--- src/rtl/rv_mem_pkg.sv ---
// Shared types and helpers for the instruction memory controller.
// Holds the NOP constant, the controller state encoding and the fetch fault check.
package rv_mem_pkg;

  localparam logic [31:0] RV_NOP = 32'h0000_0013;

  typedef enum logic {
    INIT,
    READY
  } ctrl_state_t;

  typedef struct packed {
    logic misaligned;
    logic out_of_range;
  } fetch_fault_t;

  // Address is zero-extended to 64 bits by the caller so one helper serves any ADDR_W.
  function automatic fetch_fault_t check_fetch(input logic [63:0] addr, input int depth);
    fetch_fault_t f;
    f.misaligned   = (addr[1:0] != 2'b00);
    f.out_of_range = ((addr >> 2) >= 64'(depth));
    return f;
  endfunction

endpackage

--- src/rtl/instr_mem_ctrl_if.sv ---
// Fetch, response and program-port signals between the fetch stage and the instruction memory.
// The slave modport is the memory side, the master modport the fetch/decode side.
interface instr_mem_ctrl_if #(
  parameter int XLEN   = 32,
  parameter int ADDR_W = 32,
  parameter int IDX_W  = 6
);

  logic              fetch_req;
  logic [ADDR_W-1:0] fetch_addr;
  logic              fetch_gnt;
  logic              rsp_valid;
  logic [XLEN-1:0]   rsp_instr;
  logic              rsp_fault;
  logic              rsp_stall;
  logic              prog_we;
  logic [IDX_W-1:0]  prog_idx;
  logic [XLEN-1:0]   prog_wdata;
  logic              init_done;

  modport master (
    output fetch_req, fetch_addr, rsp_stall, prog_we, prog_idx, prog_wdata,
    input  fetch_gnt, rsp_valid, rsp_instr, rsp_fault, init_done
  );

  modport slave (
    input  fetch_req, fetch_addr, rsp_stall, prog_we, prog_idx, prog_wdata,
    output fetch_gnt, rsp_valid, rsp_instr, rsp_fault, init_done
  );

endinterface

--- src/rtl/instr_mem_ctrl_imem_ram.sv ---
// 1R1W synchronous RAM, 1-cycle registered read; a same-edge write to the read word returns old data.
// The read register only updates when re is high, so the last read value is held otherwise.
module imem_ram #(
  parameter int XLEN  = 32,
  parameter int DEPTH = 64,
  parameter int IDX_W = $clog2(DEPTH)
) (
  input  logic             clk,
  input  logic             we,
  input  logic [IDX_W-1:0] waddr,
  input  logic [XLEN-1:0]  wdata,
  input  logic             re,
  input  logic [IDX_W-1:0] raddr,
  output logic [XLEN-1:0]  rdata
);

  logic [XLEN-1:0] mem [DEPTH];
  logic [XLEN-1:0] rdata_q;

  always_ff @(posedge clk) begin
    if (we) begin
      mem[waddr] <= wdata;
    end
    if (re) begin
      rdata_q <= mem[raddr];
    end
  end

  assign rdata = rdata_q;

endmodule

--- src/rtl/instr_mem_ctrl.sv ---
// Instruction memory controller: post-reset init sweep, 1-cycle fetch with fault reporting, program port.
// Latency 1 cycle; a stalled response is held and blocks new grants, program writes are never blocked.
module instr_mem_ctrl
  import rv_mem_pkg::*;
#(
  parameter int              XLEN       = 32,
  parameter int              DEPTH      = 64,
  parameter int              ADDR_W     = 32,
  parameter logic [XLEN-1:0] INIT_WORD  = XLEN'(RV_NOP),
  parameter logic [XLEN-1:0] FAULT_WORD = XLEN'(RV_NOP)
) (
  input logic             clk,
  input logic             rst,
  instr_mem_ctrl_if.slave bus
);

  localparam int IDX_W = $clog2(DEPTH);

  ctrl_state_t      state_q, state_d;
  logic [IDX_W-1:0] cnt_q, cnt_d;
  logic             init_done_q, init_done_d;
  logic             rsp_valid_q, rsp_valid_d;
  logic             rsp_fault_q, rsp_fault_d;
  logic             rsp_from_ram_q, rsp_from_ram_d;
  logic [XLEN-1:0]  rsp_hold_q, rsp_hold_d;

  fetch_fault_t     fault;
  logic             fault_any;
  logic             gnt;
  logic             ram_we;
  logic             ram_re;
  logic [IDX_W-1:0] ram_waddr;
  logic [IDX_W-1:0] ram_raddr;
  logic [XLEN-1:0]  ram_wdata;
  logic [XLEN-1:0]  ram_rdata;

  assign fault     = check_fetch(64'(bus.fetch_addr), DEPTH);
  assign fault_any = fault.misaligned | fault.out_of_range;
  assign gnt       = (state_q == READY) && bus.fetch_req && !(rsp_valid_q && bus.rsp_stall);

  // The sweep owns the write port in INIT, so program writes there are simply dropped.
  always_comb begin
    ram_we    = 1'b0;
    ram_waddr = cnt_q;
    ram_wdata = INIT_WORD;
    if (!rst) begin
      if (state_q == INIT) begin
        ram_we = 1'b1;
      end else if (bus.prog_we) begin
        ram_we    = 1'b1;
        ram_waddr = bus.prog_idx;
        ram_wdata = bus.prog_wdata;
      end
    end
  end

  assign ram_re    = gnt && !fault_any;
  assign ram_raddr = bus.fetch_addr[IDX_W+1:2];

  imem_ram #(
    .XLEN  (XLEN),
    .DEPTH (DEPTH),
    .IDX_W (IDX_W)
  ) u_ram (
    .clk   (clk),
    .we    (ram_we),
    .waddr (ram_waddr),
    .wdata (ram_wdata),
    .re    (ram_re),
    .raddr (ram_raddr),
    .rdata (ram_rdata)
  );

  always_comb begin
    state_d        = state_q;
    cnt_d          = cnt_q;
    init_done_d    = init_done_q;
    rsp_valid_d    = rsp_valid_q;
    rsp_fault_d    = rsp_fault_q;
    rsp_from_ram_d = rsp_from_ram_q;
    rsp_hold_d     = rsp_hold_q;

    if (state_q == INIT) begin
      cnt_d = cnt_q + IDX_W'(1);
      if (cnt_q == IDX_W'(DEPTH - 1)) begin
        state_d     = READY;
        init_done_d = 1'b1;
      end
    end

    // Faulting fetches never touch the RAM; the fault word is parked in the hold register.
    if (gnt) begin
      rsp_valid_d    = 1'b1;
      rsp_fault_d    = fault_any;
      rsp_from_ram_d = !fault_any;
      if (fault_any) begin
        rsp_hold_d = FAULT_WORD;
      end
    end else if (!(rsp_valid_q && bus.rsp_stall)) begin
      rsp_valid_d = 1'b0;
    end
  end

  always_ff @(posedge clk) begin
    if (rst) begin
      state_q        <= INIT;
      cnt_q          <= '0;
      init_done_q    <= 1'b0;
      rsp_valid_q    <= 1'b0;
      rsp_fault_q    <= 1'b0;
      rsp_from_ram_q <= 1'b0;
      rsp_hold_q     <= '0;
    end else begin
      state_q        <= state_d;
      cnt_q          <= cnt_d;
      init_done_q    <= init_done_d;
      rsp_valid_q    <= rsp_valid_d;
      rsp_fault_q    <= rsp_fault_d;
      rsp_from_ram_q <= rsp_from_ram_d;
      rsp_hold_q     <= rsp_hold_d;
    end
  end

  assign bus.fetch_gnt = gnt;
  assign bus.rsp_valid = rsp_valid_q;
  assign bus.rsp_fault = rsp_fault_q;
  assign bus.rsp_instr = rsp_from_ram_q ? ram_rdata : rsp_hold_q;
  assign bus.init_done = init_done_q;

endmodule

--- src/flat_wrapper.sv ---
// flat-port wrapper written by rule: the top's interface ports become plain ports
module instr_mem_ctrl_flat import rv_mem_pkg::*;
#(
  parameter int              XLEN       = 32,
  parameter int              DEPTH      = 64,
  parameter int              ADDR_W     = 32,
  parameter logic [XLEN-1:0] INIT_WORD  = XLEN'(RV_NOP),
  parameter logic [XLEN-1:0] FAULT_WORD = XLEN'(RV_NOP)
)
  (clk, rst, bus_fetch_req, bus_fetch_addr, bus_rsp_stall, bus_prog_we, bus_prog_idx, bus_prog_wdata, bus_fetch_gnt, bus_rsp_valid, bus_rsp_instr, bus_rsp_fault, bus_init_done);
  instr_mem_ctrl_if #(.XLEN(XLEN), .ADDR_W(ADDR_W), .IDX_W(($clog2(DEPTH)))) bus_i ();
  input logic clk;
  input logic rst;
  input wire logic [$bits(bus_i.fetch_req)-1:0] bus_fetch_req;
  input wire logic [$bits(bus_i.fetch_addr)-1:0] bus_fetch_addr;
  input wire logic [$bits(bus_i.rsp_stall)-1:0] bus_rsp_stall;
  input wire logic [$bits(bus_i.prog_we)-1:0] bus_prog_we;
  input wire logic [$bits(bus_i.prog_idx)-1:0] bus_prog_idx;
  input wire logic [$bits(bus_i.prog_wdata)-1:0] bus_prog_wdata;
  output wire logic [$bits(bus_i.fetch_gnt)-1:0] bus_fetch_gnt;
  output wire logic [$bits(bus_i.rsp_valid)-1:0] bus_rsp_valid;
  output wire logic [$bits(bus_i.rsp_instr)-1:0] bus_rsp_instr;
  output wire logic [$bits(bus_i.rsp_fault)-1:0] bus_rsp_fault;
  output wire logic [$bits(bus_i.init_done)-1:0] bus_init_done;
  assign bus_i.fetch_req = bus_fetch_req;
  assign bus_i.fetch_addr = bus_fetch_addr;
  assign bus_i.rsp_stall = bus_rsp_stall;
  assign bus_i.prog_we = bus_prog_we;
  assign bus_i.prog_idx = bus_prog_idx;
  assign bus_i.prog_wdata = bus_prog_wdata;
  assign bus_fetch_gnt = bus_i.fetch_gnt;
  assign bus_rsp_valid = bus_i.rsp_valid;
  assign bus_rsp_instr = bus_i.rsp_instr;
  assign bus_rsp_fault = bus_i.rsp_fault;
  assign bus_init_done = bus_i.init_done;
  instr_mem_ctrl #(.XLEN(XLEN), .DEPTH(DEPTH), .ADDR_W(ADDR_W), .INIT_WORD(INIT_WORD), .FAULT_WORD(FAULT_WORD)) u_core (.clk(clk), .rst(rst), .bus(bus_i));
endmodule
--- config.mk ---
export PLATFORM = ihp-sg13g2
export DESIGN_NAME = instr_mem_ctrl_flat
export DESIGN_NICKNAME = d
export VERILOG_FILES = /design/src/rtl/rv_mem_pkg.sv /design/src/rtl/instr_mem_ctrl_if.sv /design/src/rtl/instr_mem_ctrl_imem_ram.sv /design/src/rtl/instr_mem_ctrl.sv /design/src/flat_wrapper.sv
export SDC_FILE = /design/constraint.sdc
export NUM_CORES = 2
export LEC_CHECK = 0
export ABC_AREA = 0
export BUFFER_PORTS_ARGS = -buffer_cell sg13g2_buf_2
export CAP_MARGIN = 30
export CORE_AREA = 20 20 609 612
export CTS_CLUSTER_SIZE = 4
export DETAILED_ROUTE_END_ITERATION = 6
export DIE_AREA = 0 0 629 632
export PLACE_DENSITY_LB_ADDON = 0.3
export SLEW_MARGIN = 15
export SYNTH_ARGS = -nofsm -noshare
export SYNTH_HDL_FRONTEND = slang
export SYNTH_SLANG_ARGS = --single-unit
--- constraint.sdc ---
create_clock -name clk -period 1.6 [get_ports clk]
set_input_delay 0 -clock clk [delete_from_list [all_inputs] [get_ports clk]]
set_output_delay 0 -clock clk [all_outputs]
set_load 0.01 [all_outputs]
* Yosys cells after proc, flatten, opt, wreduce, memory -nomap -nowiden
Memories as Yosys holds them, arrays and structs flattened. A register that Yosys moved wholly into a read port is not among the register bits.
Cells that the tools add are included.
** Storage, ports and cells
- Bits in registers :: 12
- RAM bits :: 2048
- Bits of input ports :: 75
- Output and inout port bits :: 36
- Logic and storage cells :: 39
- Memories kept :: 1
** Operators by class
- $add $sub $neg :: 1
- $lt $le $gt $ge :: 1
- Eq/ne operators :: 2
- Mux-type cells :: 16
- Bitwise gates (word level) :: 2
- Reduce and logical (&&, ||, !) cells :: 9
** Memory list
- u_core.u_ram.mem :: depth 64, bits a word 32, read ports 1, clocked after Yosys merged registers in 1, wr ports 1, RTL line instr_mem_ctrl_imem_ram.sv:17 : logic [XLEN-1:0] mem [DEPTH];
** Operator list (count)
- 2-to-1 mux 32 bit :: 4
- >= comparator 30 x 7 -> 1 bit (second input constant) :: 1
- 2-to-1 mux 6 bit :: 3
- 2-to-1 mux 1 bit :: 9
- adder 6 x 1 -> 6 bit (second input constant) :: 1
- equality test 6 bit (second input constant) :: 1
- logical AND 1 bit :: 4
- AND reduction 2 bit :: 2
- zero test 1 bit :: 2
- inequality test 2 x 1 -> 1 bit (second input constant) :: 1
- nonzero test 2 bit :: 1
- inverter 1 bit :: 1
- OR 1 bit :: 1

* Depth between registers and ports, before layout
- Depth after elaboration :: 5
- Depth in mapped cells :: 12
- Gate-level depth less buffers :: 6

* Modules after synthesis
A second synthesis with hierarchy kept.
** Second synthesis, totals
- Cells, all modules :: 6292
- Area total of the unflattened synthesis :: 180996.3 um2
** By module, submodules not included
- imem_ram :: times used 1, cells an instance 6148, area each 179102.0 um2, seq. area each 101896.7 um2
- instr_mem_ctrl :: times used 1, cells an instance 144, area each 1894.2 um2, seq. area each 587.9 um2

* Worst setup path before layout
No wires, ideal clock.
- Path kind :: register to register
- Start point :: register u_core.state_q
- End point :: memory u_core.u_ram.mem[7][0]
- Library setup time :: 130 ps
- Arrival :: 1173 ps
- Data required time :: 1470 ps
- Slack :: 297 ps
- Stages on the path, launching flop included :: 12
- Buffers on the path :: 6
- Clock period less this slack :: 1303 ps
- Cell sequence :: dfrbpq_1 > buf_8 > nand3b_1 > buf_4 > mux2_1 > buf_4 > and2_1 > buf_8 > nand2_2 > buf_8 > buf_16 > o21ai_1
** On the way
- Word-level cells in the longest chain between the ends :: 4
- Elaborated cells between the ends (all ways) :: 8
- Those cells by class :: 8 x mux
** RTL lines
- start, declared :: RTL line instr_mem_ctrl.sv:19 : ctrl_state_t state_q, state_d;
- start signal, assigned :: RTL line instr_mem_ctrl.sv:114 : state_q <= state_d;
- 2-to-1 mux 1 bit :: RTL line instr_mem_ctrl.sv:47 : if (state_q == INIT) begin
- 2-to-1 mux 1 bit :: RTL line instr_mem_ctrl.sv:46 : if (!rst) begin
- 2-to-1 mux 1 bit :: RTL line instr_mem_ctrl_imem_ram.sv:21 : if (we) begin
- 2-to-1 mux 1 bit (not written as such) :: RTL line instr_mem_ctrl_imem_ram.sv:22 : mem[waddr] <= wdata;
- end, declared :: RTL line instr_mem_ctrl_imem_ram.sv:17
Several ways; a longest one is shown, not always the timed one.

* Worst setup path in the final report
- Start point :: input bus_fetch_addr[4]
- End point :: register u_core.u_ram.rdata_q[2] (netlist: u_core.u_ram.rdata[2]) (read register of u_core.u_ram.mem)
** On the way
- Word-level cells in the longest chain between the ends :: 4
** RTL lines
- start, declared :: RTL line flat_wrapper.sv:15 : input wire logic [$bits(bus_i.fetch_addr)-1:0] bus_fetch_addr;
- >= comparator 30 x 7 -> 1 bit :: RTL line rv_mem_pkg.sv:21 : f.out_of_range = ((addr >> 2) >= 64'(depth));
- OR 1 bit :: RTL line instr_mem_ctrl.sv:38 : assign fault_any = fault.misaligned | fault.out_of_range;
- zero test 1 bit :: RTL line instr_mem_ctrl.sv:57 : assign ram_re = gnt && !fault_any;
- logical AND 1 bit :: RTL line instr_mem_ctrl.sv:57
- end, declared :: RTL line instr_mem_ctrl_imem_ram.sv:18 : logic [XLEN-1:0] rdata_q;
Several ways; a longest one is shown, not always the timed one.
A chain may end at the register's enable or synchronous reset.

==> reports/results.tsv <==
stage	metric	value	unit
logic_synthesis	Yosys Warn Count	1	
clock_network	Worst-Skew Late Latency	490	ps
critical_path	Startpoint Class	primary input	
grt	first-pass GRT wire length	685000	um
detailed_routing	Detail Route Antenna Nets	0	
placement	Port Buf Inserts	110	
detailed_routing	total routed wirelength	490000	um
logic_synthesis	main area contributors after synthesis	dfrbpq_1, o21ai_1, mux4_1	
critical_path	CP Data Arrival Time	2050	ps
clock_network	Num CTS Buffers	668	
die	tapcell count	0	
timing	pins over their fanout limit	1	
final_layout	Final Instance Count excl. Fillers	12700	
logic_synthesis	Post-Syn Area	190000	sq um
logic_synthesis	Mean Syn Cell Area	22.0	sq um
die	core area	345000	sq um
grt	initial antenna violation count	3	
timing	fin crit period	1710	ps
logic_synthesis	Seq/Total Area, Yosys	0.541	
critical_path	Setup crit end kind	flip-flop	
final_layout	layout cell share with drive strength beyond 1	0.189	
critical_path	delay of the slowest critical-path stage	350	ps
final_layout	total area of sequential cells	102000	sq um
power_and_ir_drop	Peak VDD IR	31500	uV
logic_synthesis	Cells after Synth	8620	
grt	GR Overflow Total	0	
detailed_routing	drt drc	0	
final_layout	Largest register FFs	2048	
placement	placed cells	11800	
clock_network	Clock Pin Slew Worst Setup and Hold Paths	20	ps
grt	GRT Util Overall	0.152	
placement	hpwl dp	360000	um
critical_path	FF-to-FF setup slack	-20	ps
power_and_ir_drop	Power Density	682	nW/um^2
logic_synthesis	top_reg_cell synth	dfrbpq_1	
die	Die X	629	um
detailed_routing	wire length per cell	38.7	um
die	# rows	155	
detailed_routing	Metal4 WL post-DR	40900	um
final_layout	Layout area overhead	29.9	%
timing	hold_ws	113	ps
die	Ports	111	
timing	period utilization	1.07	
critical_path	Req. time, crit path	1940	ps
die	Die Span Y	632	um
logic_synthesis	cell accounting for the most synthesized area	dfrbpq_1	
timing	worst slew pin tran	577	ps
detailed_routing	Vias	82200	
timing	RSZ-0062 raised after global routing	true	
clock_network	TritonCTS clock tree	built	
logic_synthesis	top-area cell type share of the netlist area	0.541	
job	Max Cap Violations	0	
critical_path	slowest cell on the critical path	nor4_1	
final_layout	final net count	12700	
timing	final hold vios	0	
final_layout	Top reg by flops	u_core.u_ram.mem	
detailed_routing	Metal2 wire length	239000	um
critical_path	crit path cell chain	buf_2, buf_8, buf_16, buf_8, buf_1, or2_1, o21ai_1, nor4_1, or4_1, a221oi_1, o21ai_1	
detailed_routing	Metal3 wire len	208000	um
final_layout	fillcell total	13300	
clock_network	CTS root buffer	buf_16	
clock_network	clock tree buffer depth	4	
die	Die ar.	398000	sq um
timing	count of final max-slew check failures	0	
power_and_ir_drop	Pleak	8690	nW
worst_hold_path	min-delay worst type	primary input to flip-flop	
run_status	outcome	complete, but fails checks	
clock_network	# H-tree levels	7	
detailed_routing	drt pass-1 iters	7	
run_status	failing checks	max-fanout violations, negative setup slack	
clock_network	clk sinks	2092	
die	Initial Util	0.550	
logic_synthesis	Netlist cell types	39	
grt	pin count of the biggest net entering global routing	17	
grt	number of global-route vias before repair	78600	
timing	maximum clock rate	583	MHz
logic_synthesis	#FFs+latches synth	2092	
critical_path	CP Max Fanout	8	
timing	count of final setup violators	16	
final_layout	area of the multi-input gates	62800	sq um
timing	final setup skew	16.6	ps
timing	final worst-path setup slack	-114	ps
placement	GP Congestion	0.532	
timing	max_slew headroom	0.770	
detailed_routing	number of vias per cell	6.49	
detailed_routing	drt initial violations	6641	
critical_path	Critical Setup Path Class	primary input to flip-flop	
[kinds of logic after synthesis]
logic type             count (synthesis)  share of synthesized area
multiplexers                         597                      0.110
XOR/XNOR                               5                   0.000383
buffers and inverters                941                      0.128
other                                  1                  0.0000383
AND/OR/NAND/NOR                     2666                      0.108
AO/OA/AOI/OAI                       2318                      0.113
flip-flops                          2092                      0.541
[Yosys cell counts (65+ instances only)]
library cell  count
a22oi_1         109
buf_1           164
buf_16          354
buf_2           128
buf_4            84
buf_8           196
dfrbpq_1       2092
mux2_1           96
mux4_1          497
nand2_1        2164
nand2_2          65
nand3_1          67
nor2_1          108
o21ai_1        2129
[routing by layer]
metal | GRT usage | vias to the layer above | part of all wire
Metal1 | - | 38300 | -
Metal2 | 0.369 | 39600 | 0.49
Metal3 | 0.236 | 4197 | 0.43
Metal4 | 0.0162 | 103 | 0.083
Metal5 | 0.000985 | - | 0.0037
[power by group]
part	total [W]	internal (W)	switching (W)
clock	0.0910	0.0674	0.0237
sequential	0.0719	0.0717	0.000227
combinational	0.00490	0.00240	0.00251
[final cells by class]
class	instances	area share
flip-flops and latches	2092	0.416
multi-input cells	5586	0.255
clock buffers	745	0.137
repair buffers	2137	0.129
tie cells	2092	0.0617
inverters	15	0.000346
diodes	4	0.0000884
[worst max-delay path, delay by kind of cell]
family                 cells  cell delay (ps)
AND/OR/NAND/NOR            3              860
buffers and inverters      5              760
AO/OA/AOI/OAI              3              390
[repair_timing]
action,4_1_cts,5_1_grt
endpoints found under the hold margin,1708,0
resized for setup,99,247
pin swaps,21,55
endpoints found under the setup margin,1856,537
setup buffers,38,54
hold buffers,59,0
[stage by stage]
stage / power (W) / instance area, sq um / setup slack (ps) / setup TNS, ps / utilization
finish: 0.168 / 246000 / -114 / -684 / 0.714
global route: 0.170 / 246000 / -97.5 / -7370 / 0.714
CTS: 0.167 / 244000 / -33.0 / -288 / 0.707
floorplan: 0.0755 / 205000 / 297 / 0 / -
global placement: 0.0768 / 208000 / -360 / -28180 / 0.603
detailed placement: 0.0769 / 208000 / -699 / -82600 / 0.603
[cell usage in the layout (no fill, tap or decap), types with 7 or more instances in the layout]
| cell type | Yosys | routed |
|---|---|---|
| nor2_2 | 14 | 15 |
| nand2_1 | 2164 | 2149 |
| or4_1 | 7 | 7 |
| and2_1 | 58 | 57 |
| buf_16 | 354 | 852 |
| nand2_2 | 65 | 80 |
| buf_1 | 164 | 554 |
| dlygate4sd3_1 | 0 | 57 |
| buf_8 | 196 | 458 |
| nor2b_1 | 23 | 22 |
| buf_4 | 84 | 470 |
| dfrbpq_1 | 2092 | 2091 |
| nand2b_1 | 64 | 64 |
| mux2_1 | 96 | 95 |
| nor4_1 | 22 | 22 |
| o21ai_1 | 2129 | 2129 |
| tiehi | 1 | 2092 |
| nand4_1 | 18 | 18 |
| a22oi_1 | 109 | 109 |
| inv_1 | 13 | 13 |
| a21oi_1 | 47 | 45 |
| nand3_1 | 67 | 67 |
| mux4_1 | 497 | 497 |
| nor3_1 | 27 | 26 |
| a221oi_1 | 29 | 29 |
| buf_2 | 128 | 491 |
| nor2_1 | 108 | 107 |
[path summary, 6_finish.rpt]
kind | start | end | depth (start not counted)
setup / recovery | bus_fetch_addr[4] | u_core.u_ram.rdata[2] | 11
hold / removal | bus_fetch_addr[2] | u_core.u_ram.rdata[7] | 5
setup reg to reg | u_core.state_q | u_core.u_ram.mem[11][22] | 11
hold reg to reg | u_core.u_ram.mem[4][15] | u_core.u_ram.mem[4][15] | 2
Power figures use the tool's default switching activity.
